`src/rtl/wb_burst_master.sv`:
```
// wb_burst_master
//   Wishbone classic initiator. A local command (address, word count,
//   direction) becomes a locked burst of single-word handshakes. Each
//   handshake holds stb until ack, then waits for ack to fall before the
//   next strobe.
//
// Ports
//   clk, rst            clock, asynchronous active-low reset
//   cmd_*               command channel (vld/rdy handshake, we, adr, len)
//   wr_dat/vld/rdy      write word stream into the master
//   rd_dat/rd_vld       read word stream out of the master (no backpressure)
//   done/err            completion pulse, err=1 when aborted by timeout
//   busy                state is not IDLE
//   slv_int             one-cycle pulse per rising edge of wbm_int_i
//   wbm_*               Wishbone master side
module wb_burst_master #(
    parameter int unsigned TIMEOUT_CYCLES = 256,
    parameter int unsigned LEN_WIDTH      = 16
) (
    input  logic                 clk,
    input  logic                 rst,
    input  logic                 cmd_vld,
    output logic                 cmd_rdy,
    input  logic                 cmd_we,
    input  logic [31:0]          cmd_adr,
    input  logic [LEN_WIDTH-1:0] cmd_len,
    input  logic [31:0]          wr_dat,
    input  logic                 wr_vld,
    output logic                 wr_rdy,
    output logic [31:0]          rd_dat,
    output logic                 rd_vld,
    output logic                 done,
    output logic                 err,
    output logic                 busy,
    output logic                 slv_int,
    output logic                 wbm_we_o,
    output logic                 wbm_stb_o,
    output logic                 wbm_cyc_o,
    output logic [31:0]          wbm_adr_o,
    output logic [31:0]          wbm_dat_o,
    input  logic [31:0]          wbm_dat_i,
    input  logic                 wbm_ack_i,
    input  logic                 wbm_int_i
);

    typedef enum logic [2:0] {IDLE, WDATA, STROBE, RELEASE, FINISH} state_t;

    // Counter compares against the last allowed cycle, so a phase lasts
    // exactly TIMEOUT_CYCLES cycles before the abort.
    localparam logic [15:0] TMO_LAST = 16'(TIMEOUT_CYCLES - 1);

    state_t               state_q, state_d;
    logic [31:0]          adr_q, adr_d;
    logic [31:0]          dat_q, dat_d;
    logic [LEN_WIDTH-1:0] left_q, left_d;
    logic                 we_q, we_d;
    logic                 err_q, err_d;
    logic [15:0]          tmo_q, tmo_d;
    logic                 int_q, int_pulse_q;

    always_ff @(posedge clk or negedge rst) begin
        if (!rst) begin
            state_q     <= IDLE;
            adr_q       <= '0;
            dat_q       <= '0;
            left_q      <= '0;
            we_q        <= 1'b0;
            err_q       <= 1'b0;
            tmo_q       <= '0;
            int_q       <= 1'b0;
            int_pulse_q <= 1'b0;
        end else begin
            state_q     <= state_d;
            adr_q       <= adr_d;
            dat_q       <= dat_d;
            left_q      <= left_d;
            we_q        <= we_d;
            err_q       <= err_d;
            tmo_q       <= tmo_d;
            int_q       <= wbm_int_i;
            int_pulse_q <= wbm_int_i & ~int_q;
        end
    end

    always_comb begin
        state_d = state_q;
        adr_d   = adr_q;
        dat_d   = dat_q;
        left_d  = left_q;
        we_d    = we_q;
        err_d   = err_q;
        tmo_d   = tmo_q;
        case (state_q)
            IDLE: begin
                if (cmd_vld) begin
                    adr_d  = cmd_adr;
                    left_d = cmd_len;
                    we_d   = cmd_we;
                    err_d  = 1'b0;
                    tmo_d  = '0;
                    if (cmd_len == '0)  state_d = FINISH;
                    else if (cmd_we)    state_d = WDATA;
                    else                state_d = STROBE;
                end
            end
            WDATA: begin
                if (wr_vld) begin
                    dat_d   = wr_dat;
                    state_d = STROBE;
                end
            end
            STROBE: begin
                if (wbm_ack_i) begin
                    left_d  = left_q - LEN_WIDTH'(1);
                    adr_d   = adr_q + 32'd1;
                    tmo_d   = '0;
                    state_d = RELEASE;
                end else if (tmo_q == TMO_LAST) begin
                    err_d   = 1'b1;
                    state_d = FINISH;
                end else begin
                    tmo_d = tmo_q + 16'd1;
                end
            end
            RELEASE: begin
                // Next strobe only once the slave has dropped ack.
                if (!wbm_ack_i) begin
                    tmo_d = '0;
                    if (left_q == '0) state_d = FINISH;
                    else if (we_q)    state_d = WDATA;
                    else              state_d = STROBE;
                end else if (tmo_q == TMO_LAST) begin
                    err_d   = 1'b1;
                    state_d = FINISH;
                end else begin
                    tmo_d = tmo_q + 16'd1;
                end
            end
            FINISH:  state_d = IDLE;
            default: state_d = IDLE;
        endcase
    end

    // cmd_rdy is gated by rst so it reads 0 while reset is held.
    assign cmd_rdy   = rst & (state_q == IDLE);
    assign wr_rdy    = (state_q == WDATA);
    assign rd_vld    = (state_q == STROBE) & wbm_ack_i & ~we_q;
    assign rd_dat    = rd_vld ? wbm_dat_i : '0;
    assign done      = (state_q == FINISH);
    assign err       = err_q;
    assign busy      = (state_q != IDLE);
    assign slv_int   = int_pulse_q;
    assign wbm_stb_o = (state_q == STROBE);
    assign wbm_cyc_o = (state_q == WDATA) | (state_q == STROBE) | (state_q == RELEASE);
    assign wbm_we_o  = we_q & wbm_cyc_o;
    assign wbm_adr_o = adr_q;
    assign wbm_dat_o = dat_q;

endmodule

```
`config.mk`:
```
export PLATFORM = ihp-sg13g2
export DESIGN_NAME = wb_burst_master
export DESIGN_NICKNAME = d
export VERILOG_FILES = /design/src/rtl/wb_burst_master.sv
export SDC_FILE = /design/constraint.sdc
export NUM_CORES = 1
export LEC_CHECK = 0
export ABC_AREA = 0
export ABC_CLOCK_PERIOD_IN_PS = 2100
export BUFFER_PORTS_ARGS = -buffer_cell sg13g2_buf_2
export CORE_MARGIN = 25
export CORE_UTILIZATION = 54
export CTS_CLUSTER_SIZE = 7
export DETAILED_ROUTE_END_ITERATION = 7
export HOLD_SLACK_MARGIN = 0.02
export PLACE_DENSITY = 0.83
export SETUP_SLACK_MARGIN = 0.2
export SYNTH_ARGS = -nofsm -noshare
export SYNTH_HDL_FRONTEND = slang
export SYNTH_SLANG_ARGS = --single-unit
export TNS_END_PERCENT = 100
```
`constraint.sdc`:
```
create_clock -name clk -period 2.1 [get_ports clk]
set_clock_uncertainty 0.1 [all_clocks]
set_input_delay 0.42 -clock clk [delete_from_list [all_inputs] [get_ports clk]]
set_output_delay 0.42 -clock clk [all_outputs]
set_load 0.1 [all_outputs]
```
`ihp-sg13g2_excerpts/config.mk`:
```
# From ihp-sg13g2/config.mk (excerpt)
# The design's config.mk overrides what is set with ?=.
export DONT_USE_CELLS += \
sg13g2_lgcp_1 \
sg13g2_sighold \
sg13g2_slgcp_1 \
sg13g2_dfrbp_2
export IO_PLACER_V ?= Metal2
export IO_PLACER_H ?= Metal3
export MIN_ROUTING_LAYER    ?= Metal2
export MAX_ROUTING_LAYER    ?= Metal5
```
`ihp-sg13g2_excerpts/tech.lef`:
```
# From ihp-sg13g2/lef/sg13g2_tech.lef (excerpt)
LAYER Metal1
  TYPE ROUTING ;
  DIRECTION HORIZONTAL ;
  PITCH 0.42 ;
  WIDTH 0.16 ;
END Metal1
LAYER Metal2
  TYPE ROUTING ;
  DIRECTION VERTICAL ;
  PITCH 0.48 ;
  WIDTH 0.20 ;
END Metal2
LAYER Metal3
  TYPE ROUTING ;
  DIRECTION HORIZONTAL ;
  PITCH 0.42 ;
  WIDTH 0.20 ;
END Metal3
LAYER Metal4
  TYPE ROUTING ;
  DIRECTION VERTICAL ;
  PITCH 0.48 ;
  WIDTH 0.20 ;
END Metal4
LAYER Metal5
  TYPE ROUTING ;
  DIRECTION HORIZONTAL ;
  PITCH 0.42 ;
  WIDTH 0.20 ;
END Metal5
# From ihp-sg13g2/lef/sg13g2_stdcell.lef (excerpt)
SITE CoreSite
  CLASS CORE ;
  SIZE 0.48 BY 3.78 ;
END CoreSite
```
`ihp-sg13g2_excerpts/setRC.tcl`:
```
# From ihp-sg13g2/setRC.tcl (excerpt)
# kohm/um and pF/um, for estimates until the routed wires are extracted.
set_layer_rc -layer Metal2 -resistance 2.53519E-03 -capacitance 1.69121E-04
set_layer_rc -layer Metal3 -resistance 1.54329E-03 -capacitance 1.82832E-04
set_layer_rc -layer Metal4 -resistance 6.31424E-04 -capacitance 1.66454E-04
set_layer_rc -layer Metal5 -resistance 6.84051E-04 -capacitance 8.57431E-05
set_wire_rc -signal -resistance 2.07259E-03 -capacitance 1.73072E-04
set_wire_rc -clock -resistance 2.48603E-03 -capacitance 1.44812E-04
```
`ihp-sg13g2_excerpts/cells.lib`:
```
/* Parts of the Liberty data used for synthesis and timing (excerpt, values as in the source).
   Cells: for some kinds of gate, the type with the most total area after synthesis of the first
   run. Some cells of the worst setup path after layout of the first run are included. Delay tables
   are given for some arcs of that path, cut to the rows and columns near its slews and loads. Other
   cells, attributes and tables are omitted. */
/* ihp-sg13g2/lib/sg13g2_stdcell_typ_1p20V_25C.lib */
library (sg13g2_stdcell_typ_1p20V_25C) {
  delay_model : table_lookup;
  capacitive_load_unit (1,pf);
  leakage_power_unit : "1pW";
  time_unit : "1ns";
  voltage_unit : "1V";
  nom_temperature : 25;
  nom_voltage : 1.2;
  operating_conditions (sg13g2_stdcell_typ_1p20V_25C) {
    process : 1;
    temperature : 25;
    voltage : 1.2;
  }
  lu_table_template (TIMING_DELAY_7x7ds1) {
    variable_1 : input_net_transition;
    variable_2 : total_output_net_capacitance;
  }
  cell (sg13g2_and2_1) {
    area : 9.072;
    cell_leakage_power : 137.61;
    pin (X) {
      direction : "output";
      function : "(A*B)";
      max_capacitance : 0.3;
      timing () {
        related_pin : "B";
        timing_sense : positive_unate;
        timing_type : combinational;
        cell_rise (TIMING_DELAY_7x7ds1) {
          index_1 ("0.0186, 0.0966");
          index_2 ("0.001, 0.0234, 0.039");
          values ( \
            "0.0708644, 0.139707, 0.183297", \
            "0.101782, 0.171414, 0.21506" \
          );
        }
      }
    }
    pin (A) {
      direction : "input";
      capacitance : 0.00254256;
      rise_capacitance : 0.00254437;
      fall_capacitance : 0.00254074;
    }
    pin (B) {
      direction : "input";
      capacitance : 0.00253612;
      rise_capacitance : 0.0025895;
      fall_capacitance : 0.00248274;
    }
  }
  cell (sg13g2_buf_1) {
    area : 7.2576;
    pin (X) {
      direction : "output";
      function : "A";
      max_capacitance : 0.3;
      timing () {
        related_pin : "A";
        timing_sense : positive_unate;
        timing_type : combinational;
        cell_rise (TIMING_DELAY_7x7ds1) {
          index_1 ("0.0186, 0.0966");
          index_2 ("0.001, 0.0234");
          values ( \
            "0.0497009, 0.115315", \
            "0.0829743, 0.149228" \
          );
        }
      }
    }
    pin (A) {
      direction : "input";
      capacitance : 0.00226339;
      rise_capacitance : 0.00229273;
      fall_capacitance : 0.00223405;
    }
  }
  cell (sg13g2_dfrbpq_1) {
    area : 48.9888;
    cell_leakage_power : 510.516;
    pin (Q) {
      direction : "output";
      function : "IQ";
      max_capacitance : 0.3;
    }
    pin (CLK) {
      direction : "input";
      capacitance : 0.00276968;
      rise_capacitance : 0.00296935;
      fall_capacitance : 0.00253673;
    }
    pin (D) {
      direction : "input";
      capacitance : 0.00141962;
      rise_capacitance : 0.00140953;
      fall_capacitance : 0.00142972;
    }
    pin (RESET_B) {
      direction : "input";
      capacitance : 0.00508666;
      rise_capacitance : 0.00509659;
      fall_capacitance : 0.00507838;
    }
    ff (IQ,IQN) {
      clear : "RESET_B'";
      clocked_on : "CLK";
      next_state : "D";
    }
  }
  cell (sg13g2_dfrbpq_2) {
    area : 50.8032;
    pin (Q) {
      direction : "output";
      function : "IQ";
      max_capacitance : 0.6;
      timing () {
        related_pin : "CLK";
        timing_sense : non_unate;
        timing_type : rising_edge;
        cell_rise (TIMING_DELAY_7x7ds1) {
          index_1 ("0.0186, 0.0966");
          index_2 ("0.001, 0.0468");
          values ( \
            "0.167479, 0.239245", \
            "0.205028, 0.276785" \
          );
        }
      }
    }
    pin (CLK) {
      direction : "input";
      capacitance : 0.00277906;
      rise_capacitance : 0.00297907;
      fall_capacitance : 0.00254571;
    }
    pin (D) {
      direction : "input";
      capacitance : 0.00142328;
      rise_capacitance : 0.00141333;
      fall_capacitance : 0.00143324;
    }
    pin (RESET_B) {
      direction : "input";
      capacitance : 0.00513072;
      rise_capacitance : 0.00514108;
      fall_capacitance : 0.00512209;
    }
    ff (IQ,IQN) {
      clear : "RESET_B'";
      clocked_on : "CLK";
      next_state : "D";
    }
  }
  cell (sg13g2_mux2_1) {
    area : 18.144;
    cell_leakage_power : 246.339;
    pin (X) {
      direction : "output";
      function : "(!S*A0)+(S*A1)";
      max_capacitance : 0.3;
    }
    pin (A0) {
      direction : "input";
      capacitance : 0.00278055;
      rise_capacitance : 0.00282301;
      fall_capacitance : 0.00273808;
    }
    pin (A1) {
      direction : "input";
      capacitance : 0.00288461;
      rise_capacitance : 0.0029269;
      fall_capacitance : 0.00284232;
    }
    pin (S) {
      direction : "input";
      capacitance : 0.00505031;
      rise_capacitance : 0.00509659;
      fall_capacitance : 0.00500403;
    }
  }
  cell (sg13g2_nand3_1) {
    area : 9.072;
    pin (Y) {
      direction : "output";
      function : "!(A*B*C)";
      max_capacitance : 0.3;
      timing () {
        related_pin : "C";
        timing_sense : negative_unate;
        timing_type : combinational;
        cell_fall (TIMING_DELAY_7x7ds1) {
          index_1 ("0.0186, 0.0966, 0.174");
          index_2 ("0.001, 0.0234");
          values ( \
            "0.0571511, 0.192513", \
            "0.0828929, 0.223763", \
            "0.099889, 0.250183" \
          );
        }
      }
    }
    pin (A) {
      direction : "input";
      capacitance : 0.00287977;
      rise_capacitance : 0.00291574;
      fall_capacitance : 0.0028438;
    }
    pin (B) {
      direction : "input";
      capacitance : 0.00300949;
      rise_capacitance : 0.00311491;
      fall_capacitance : 0.00290407;
    }
    pin (C) {
      direction : "input";
      capacitance : 0.00297917;
      rise_capacitance : 0.00310025;
      fall_capacitance : 0.00285809;
    }
  }
  cell (sg13g2_nor2_1) {
    area : 7.2576;
    cell_leakage_power : 82.9235;
    pin (Y) {
      direction : "output";
      function : "!(A+B)";
      max_capacitance : 0.3;
    }
    pin (A) {
      direction : "input";
      capacitance : 0.00304068;
      rise_capacitance : 0.00301218;
      fall_capacitance : 0.00306918;
    }
    pin (B) {
      direction : "input";
      capacitance : 0.00291906;
      rise_capacitance : 0.00299277;
      fall_capacitance : 0.00284534;
    }
  }
  cell (sg13g2_nor2b_2) {
    area : 12.7008;
    pin (Y) {
      direction : "output";
      function : "!(A+!B_N)";
      max_capacitance : 0.6;
      timing () {
        related_pin : "B_N";
        timing_sense : positive_unate;
        timing_type : combinational;
        cell_rise (TIMING_DELAY_7x7ds1) {
          index_1 ("0.0186, 0.0966");
          index_2 ("0.001, 0.0468, 0.078");
          values ( \
            "0.0785573, 0.213982, 0.30378", \
            "0.116584, 0.252127, 0.34221" \
          );
        }
      }
    }
    pin (A) {
      direction : "input";
      capacitance : 0.00567165;
      rise_capacitance : 0.00582798;
      fall_capacitance : 0.00551533;
    }
    pin (B_N) {
      direction : "input";
      capacitance : 0.00268047;
      rise_capacitance : 0.00272502;
      fall_capacitance : 0.00263592;
    }
  }
  cell (sg13g2_o21ai_1) {
    area : 9.072;
    cell_leakage_power : 126.64;
    pin (Y) {
      direction : "output";
      function : "!((A1+A2)*B1)";
      max_capacitance : 0.3;
    }
    pin (A1) {
      direction : "input";
      capacitance : 0.00337155;
      rise_capacitance : 0.00346418;
      fall_capacitance : 0.00327892;
    }
    pin (A2) {
      direction : "input";
      capacitance : 0.0033406;
      rise_capacitance : 0.00352754;
      fall_capacitance : 0.00315366;
    }
    pin (B1) {
      direction : "input";
      capacitance : 0.00320963;
      rise_capacitance : 0.00329962;
      fall_capacitance : 0.00311964;
    }
  }
}
```
# Cells and area after synthesis of the first run, for the excerpt's cell types

Cells by type:

| library cell     | number | area of all instances (µm²) |
|---|---|---|
| dfrbpq_1         | 103    | 5,045.8 |
| o21ai_1          | 75     | 680.4 |
| mux2_1           | 35     | 635.0 |
| and2_1           | 56     | 508.0 |
| nor2_1           | 70     | 508.0 |
| nand3_1          | 36     | 326.6 |
| buf_1            | 18     | 130.6 |
| other types (26) | 288    | 2,924.4 |
| all cells        | 681    | 10,758.9 |

# Worst setup path after layout of the first run, arc by arc

Loads are pin plus wire capacitance. Wire resistance can move a delay away from a plain table lookup.

Path type: register -> output
Clock arrival at the launching flip-flop: 0.2908 ns

Arc by arc:

| library cell | pins     | edges        | wire delay to the input (ns) | slew at the input (ns) | load (pF) | arc delay (ns) |
|---|---|---|---|---|---|---|
| dfrbpq_2     | CLK to Q | rise to rise | 0.0000                       | 0.0304                 | 0.0124    | 0.1911 |
| nor2b_2      | B_N to Y | rise to rise | 0.0001                       | 0.0390                 | 0.0080    | 0.1091 |
| nand3_1      | C to Y   | rise to fall | 0.0001                       | 0.0551                 | 0.0128    | 0.1416 |
| buf_2        | A to X   | fall to fall | 0.0002                       | 0.1291                 | 0.0170    | 0.1294 |
| nor2_2       | B to Y   | fall to rise | 0.0005                       | 0.0410                 | 0.0175    | 0.0900 |
| buf_2        | A to X   | rise to rise | 0.0002                       | 0.0960                 | 0.0288    | 0.1362 |
| buf_1        | A to X   | rise to rise | 0.0004                       | 0.0693                 | 0.0104    | 0.0989 |
| and2_1       | B to X   | rise to rise | 0.0002                       | 0.0517                 | 0.0183    | 0.1373 |
| buf_16       | A to X   | rise to rise | 0.0002                       | 0.0846                 | 0.1068    | 0.1080 |

Data arrival time: 1.4366 ns
Data required time: 1.5800 ns
Setup slack: 0.1434 ns

==> results.md, run 1 <==
* Outcome: complete, but fails checks
* Failing checks: fanout limit
* Layout area overhead at 41.38%
* Worst-path clk slew at 30 ps
* First-pass GRT wire length at 47210 um
* Cell taking the most area after synthesis: dfrbpq_1
* Max incr delay on CP at around 190 ps
* Final hold vios at 0
* Largest family of logic cells by synthesized area: simple AND/OR/NAND/NOR gates
* Startpoint types: flop
* Initial antenna violation count at 0
* I/O pin total at about 230
* Crit-path max FO at 5
* Crit path max-delay family: simple AND/OR/NAND/NOR gates
* # clock sinks at 103
* Most frequent cell on the critical path: buf_2
* Overall routed net length at 32820 um
* Metal3 WL post-DR at 12930 um
* # fillers at 707
* Syn. warnings at 1
* Final worst slack at 143.5 ps
* CP Depth at 8
* GPL Wtd Cong at 0.6033
* H-tree levels at 4
* Synth Instances at 681
* Critical Path Slowest Stage Cell: dfrbpq_2
* FF/Latch Area at 5051 um2
* Number of well taps at 0
* Syn_nets at 800
* Wire length on Metal4 at 2513 um
* Number of synthesized register bits at 103
* Critical path data arrival time at 1440 ps
* Die Y at 191.2 um
* Reg2reg end: wbm_adr_o[26]$_DFFE_PN0P_
* Avg Cell Area, Syn at 15.80 um2
* Post-synthesis simple-gate area fraction at 25.95%
* Worst Setup EP: rd_dat[26]
* Synth top area share at 46.90%
* Share of layout cells above drive strength 1 at a little under a third
* R2R cell count at 17
* Worst skew pair latency at 300 ps
* Die area at roughly 37000 um2
* Hold buffers post-CTS at 0
* Max Clock Freq at ~510 MHz
* DR WL/cell at 33.59 um
* Initial cell density of the core at between 50% and 60%
* Drt pass-1 iters at 4
* Seq/Total Area, Yosys at roughly 47%
* Most frequent cells in the layout: 198 x buf_2, 100 x dfrbpq_1, 87 x buf_1, 75 x o21ai_1, 68 x nor2_1
* Post-Place Setup Slack at 160.6 ps
* Xor and xnor area share after synthesis at 0.1349%
* Main flop type after synthesis: dfrbpq_1
* Vias in the first global route at 6356
* Lkg Pwr at 409.1 nW
* Pwr dens at ~760 nW/um2
* Detailed-route via count at ~6500
* Pin count of the biggest net entering global routing at 17
* Area occupied by multi-input gates at 5030 um2
* RSZ-0062 raised after global routing: true
* Crit path from: state_q[1]$_DFFE_PN0P_
* Final net count at 1089
* Worst-Margin Slew at 386.4 ps
* Clock Path Buffers at 2
* Max-fanout violation count at 1
* First DRT Iteration DRCs at 615
* Vias per cell at 6.690
* Tot Pwr at 11.63 mW
* Worst VDD drop at 8185 uV
* Post-synth cell types at 33
* Post-synthesis compound-gate area fraction at 14.18%
* CP Capture Type: output pin
* Period utilization at 93.17%
* Setup Crit Path Kind: reg -> out
* DRC viols at 0
* Root buffer cell: buf_8
* Total GRT Usage at between 10 and 15%
* Buf/Inv on CP at 4
* Site Rows at 36
* Hold crit path type: in -> reg
* Min Hold Slack at 118.1 ps
* Top cells by area, synth: dfrbpq_1 47%, o21ai_1 6.3%, mux2_1 5.9%
* Final TNS setup at 0 ps
* Final setup violation count at 0
* Diode count at 0
* TritonCTS clock tree: done
* Hold Path Stages at 1
* Wl on Metal2 at between 15000 and 20000 um
* Routed Antenna Nets at 0
* CTS Buf Count at 17
* PortBufs at 224
* DP HPWL at 25500 um
* Grt total ovfl at 0
* Max cap viols at 0
* Worst r2r src: state_q[1]$_DFFE_PN0P_
* Cell area after synthesis at approximately 11000 um2
* Worst-path cell chain: nor2b_2 -> nand3_1 -> buf_2 -> nor2_2 -> buf_2 -> buf_1 -> and2_1 -> buf_16
* Slew Viols, Final at 0
* Core area at 19140 um2
* R2R Setup Slk at about 170 ps
* Min cycle time layout at between 1500 and 2000 ps
* Slew headroom at 84.59%
* Most common cell after layout, fill and taps aside: buf_2
* Worst EP required at 1580 ps
* Post-synthesis mux area share at under 10%
* Die width at 191.2 um
[state kept, by name, summed over array words and instances (netlist names)]
name       flops
wbm_dat_o     32
wbm_adr_o     32
we_q           1
int_q          1
slv_int        1
tmo_q         16
err            1
state_q        3
left_q        16
[cell families after synthesis]
group | count (synthesis)
and+or+nand+nor | 298
xor gates and xnor gates | 1
AOI/OAI and AO/OA | 152
DFF | 103
buffers and inverters | 92
muxes | 35
[Yosys cell counts, types with 15 or more instances]
| cell type | count |
|---|---|
| o21ai_1 | 75 |
| and2_1 | 56 |
| buf_2 | 28 |
| nor3_1 | 15 |
| nor4_1 | 16 |
| nand3_1 | 36 |
| nand2_1 | 31 |
| a221oi_1 | 19 |
| nand4_1 | 15 |
| a21oi_1 | 40 |
| dfrbpq_1 | 103 |
| mux2_1 | 35 |
| inv_1 | 35 |
| nor2_1 | 70 |
| buf_1 | 18 |
[per-stage QoR]
| stage | instances | cell area, um2 | utilization (%) |
|---|---|---|---|
| 2_1_floorplan | 681 | 10760 | - |
| 4_1_cts | 966 | 15000 | 78.39 |
| 6_report | 977 | 15210 | 79.48 |
| 3_5_place_dp | 925 | 14040 | 73.36 |
| 3_3_place_gp | 925 | 14040 | 73.36 |
| 5_1_grt | 977 | 15210 | 79.48 |
[metal layers]
metal	GRT usage [%]	share of wire (%)
Metal2	31.36	53
Metal3	15.53	39
Metal4	1.012	7.7
Metal5	0	0.043
[what timing repair did]
item                                    in CTS  in global routing
pin swaps                                    2                 16
resized for setup                           29                 24
setup buffers                               15                 11
endpoints found under the setup margin      32                 35
[worst reg2reg max path, stage by stage, from the launching register on]
cell      delay, ps
dfrbpq_2        190
nor2b_2         110
nand3_1         140
buf_1           100
buf_1            70
buf_1            70
buf_1            70
buf_1            60
buf_1            60
buf_1            70
buf_1            80
buf_1            80
buf_1            60
buf_1            60
buf_2           110
nor2_2           90
and3_2          180
a221oi_1         90
[power breakdown]
| group | total [mW] | switching [mW] | internal, mW |
|---|---|---|---|
| Clock | 1.74 | 0.590 | 1.15 |
| Combinational | 5.72 | 4.05 | 1.67 |
| Sequential | 4.17 | 0.464 | 3.70 |
[layout make-up]
cell class	instances	share of cell area [%]
Clock buffer	17	4.926
Clock inverter	9	0.3220
Inverter	36	1.300
Multi-Input combinational cell	486	33.06
Sequential cell	103	33.21
Timing Repair Buffer	326	27.18
[worst min path at each step]
stage | startpoint | end
floorplan | int_q$_DFF_PN0_ | slv_int$_DFF_PN0_
global placement | int_q$_DFF_PN0_ | slv_int$_DFF_PN0_
detailed placement | int_q$_DFF_PN0_ | slv_int$_DFF_PN0_
CTS | wbm_int_i | int_q$_DFF_PN0_
global route | wbm_int_i | int_q$_DFF_PN0_
finish | wbm_int_i | int_q$_DFF_PN0_
Power figures use the tool's default switching activity.
==> run 2: changes to the inputs <==
--- a/config.mk
+++ b/config.mk
@@ -14,7 +14,6 @@
 export DETAILED_ROUTE_END_ITERATION = 7
 export HOLD_SLACK_MARGIN = 0.02
 export PLACE_DENSITY = 0.83
-export SETUP_SLACK_MARGIN = 0.2
 export SYNTH_ARGS = -nofsm -noshare
 export SYNTH_HDL_FRONTEND = slang
 export SYNTH_SLANG_ARGS = --single-unit
==> run 2 against run 1 <==
Net effect:
- core utilization decreased by 1.9 points
- non-clock buffer count decreased by 28
- critical path depth fell by 1
- combinational power down 3%
- power decreased by 1.8%
- final area decreased by 2.3%
- worst setup slack improved by 7.3 ps
- cell count is 2.9% lower
- sequential power hardly changed
- via count decreased by 4.6%
- sequential cell count did not move
- the flow still finishes with violations (fanout limit)
- global-route usage fell by 0.38 points
==> results.md, run 2 (synthesis results as in run 1) <==
* Number of well taps at 0 (unchanged)
* Vias per cell at 6.572 (-1.8%)
* R2R Setup Slk at 350 ps (+180 ps)
* Crit path max-delay family: simple AND/OR/NAND/NOR gates
* H-tree levels at 4 (unchanged)
* Core area at 19140 um2 (unchanged)
* Post-route cell area at 14860 um2 (-2.3%)
* DP HPWL at 25200 um (-1.2%)
* Max Clock Freq at 513.0 MHz (+0.37%)
* Max incr delay on CP at 200 ps (about the same)
* Hold crit path type: in -> reg
* Worst-path clk slew at 30 ps (about the same)
* Initial antenna violation count at 0 (unchanged)
* Total GRT Usage at 11.12% (-0.38 points)
* Most frequent cells in the layout: 195 x buf_2, 103 x dfrbpq_1, 75 x o21ai_1, 70 x nor2_1, 66 x buf_1
* Share of layout cells above drive strength 1 at 27.50% (-3.4 points)
* Layout area overhead at 38.08%
* Clock Path Buffers at 2 (unchanged)
* Worst-Margin Slew at 415.2 ps (+28.74 ps)
* Critical path data arrival time at 1430 ps (about the same)
* Period utilization at 92.82% (-0.35 points)
* Worst skew pair latency at 300 ps (about the same)
* Slew Viols, Final at 0 (unchanged)
* Pin count of the biggest net entering global routing at 17 (unchanged)
* Grt total ovfl at 0 (unchanged)
* Die area at 36540 um2 (unchanged)
* Drt pass-1 iters at 5 (+1)
* Max cap viols at 0 (unchanged)
* RSZ-0062 raised after global routing: false
* Worst-path cell chain: nor2b_2 -> nand3_1 -> nor2_2 -> buf_8 -> buf_2 -> and2_1 -> buf_16
* Pwr dens at 769.2 nW/um2 (+0.59%)
* Root buffer cell: buf_8
* Outcome: complete, but fails checks
* GPL Wtd Cong at 0.6136 (+1.7%)
* Routed Antenna Nets at 0 (unchanged)
* Buf/Inv on CP at 3 (-1)
* PortBufs at 224 (unchanged)
* Slew headroom at 83.44% (-1.1 points)
* Worst EP required at 1580 ps (about the same)
* Overall routed net length at 30970 um (-5.6%)
* Min cycle time layout at 1949 ps (-7.251 ps)
* I/O pin total at 225 (unchanged)
* # clock sinks at 103 (unchanged)
* Crit-path max FO at 8 (+3)
* CP Capture Type: output pin
* Most common cell after layout, fill and taps aside: buf_2
* Worst VDD drop at 8440 uV (+3.1%)
* Max-fanout violation count at 1 (unchanged)
* Die width at 191.2 um (unchanged)
* Startpoint types: flop
* Min Hold Slack at 120.6 ps (+2.543 ps)
* Placed cell count at 921 (-0.43%)
* Lkg Pwr at 418.1 nW (+2.2%)
* CTS Buf Count at 17 (unchanged)
* Setup Crit Path Kind: reg -> out
* # fillers at 749 (+5.9%)
* Final net count at 1061 (-2.6%)
* Vias in the first global route at 6135 (-3.5%)
* Diode count at 0 (unchanged)
* DRC viols at 0 (unchanged)
* Tot Pwr at 11.43 mW (-1.8%)
* Cell Area, Placed at 14010 um2 (-0.18%)
* Die Y at 191.2 um (unchanged)
* Failing checks: fanout limit
* Detailed-route via count at 6237 (-4.6%)
* Finished Layout Cells at 949 (-2.9%)
* Final hold vios at 0 (unchanged)
* DR WL/cell at 32.64 um (-2.8%)
* Hold buffers post-CTS at 0 (unchanged)
* First-pass GRT wire length at 45900 um (-2.8%)
* Initial cell density of the core at 56.22% (unchanged)
* Site Rows at 36 (unchanged)
* TritonCTS clock tree: done
* First DRT Iteration DRCs at 461 (-25%)
* Critical Path Slowest Stage Cell: dfrbpq_1
* Final setup violation count at 0 (unchanged)
## run 2: cell count changes in the layout (fill, tap and decap cells not counted), sizes merged
cell,before,now
buf,343,315
## run 2: worst paths after layout
kind | from | to | cells past startpoint
max in group asynchronous | rst | wbm_dat_o[31]$_DFFE_PN0P_ | 4
max | state_q[1]$_DFFE_PN0P_ | rd_dat[21] | 7
min reg2reg | int_q$_DFF_PN0_ | slv_int$_DFF_PN0_ | 1
min | wbm_int_i | int_q$_DFF_PN0_ | 1
min in group asynchronous | rst | wbm_adr_o[3]$_DFFE_PN0P_ | 2
max reg2reg | wbm_adr_o[0]$_DFFE_PN0P_ | wbm_adr_o[21]$_DFFE_PN0P_ | 6
## run 2: through the flow
| stage | setup WS, ps | setup TNS (ps) | utilization (%) |
|---|---|---|---|
| 3_5_place_dp | 163.2 | 0 | 73.23 |
| 2_1_floorplan | 63.52 | 0 | - |
| 3_3_place_gp | 215.1 | 0 | 73.23 |
| 6_report | 150.7 | 0 | 77.63 |
| 4_1_cts | -1.817 | -1.817 | 77.41 |
| 5_1_grt | 43.12 | 0 | 77.63 |
## run 2: area by class of cell
class / count / area, um2 / share of cell area [%]
Clock inverter: 9 / 48.99 / 0.3298
Clock buffer: 17 / 749.3 / 5.044
Timing Repair Buffer: 298 / 3843 / 25.87
Sequential cell: 103 / 5046 / 33.96
Inverter: 36 / 197.8 / 1.331
Multi-Input combinational cell: 486 / 4971 / 33.46
## run 2: where the power goes
part           internal (mW)  total [mW]  switching [mW]
Combinational           1.57        5.54            3.97
Clock                   1.15        1.73           0.581
Sequential              3.70        4.15           0.450
Total                   6.42        11.4            5.00
## run 2: worst reg2reg max path, stage delays in order, from the launching register on
cell and delay (ps):
dfrbpq_1 250, and4_1 250, nand3_1 290, buf_1 170, nor4_1 300, nor3_1 90
nor4_1 160
## run 2: what timing repair did
item                       4_1_cts  5_1_grt
setup endpoints to repair        7       26
resized for setup                1        3
pin swaps                        0        2
setup buffers                    0        2
## run 2: routing by layer
layer	share of wire, %	GRT usage, %	vias to the layer above	wire length, um
Metal1	-	-	3014	-
Metal2	54	29.89	2908	16690
Metal3	41	15.79	313	12580
Metal4	5.5	0.4024	2	1699
Metal5	0.0032	0	-	1
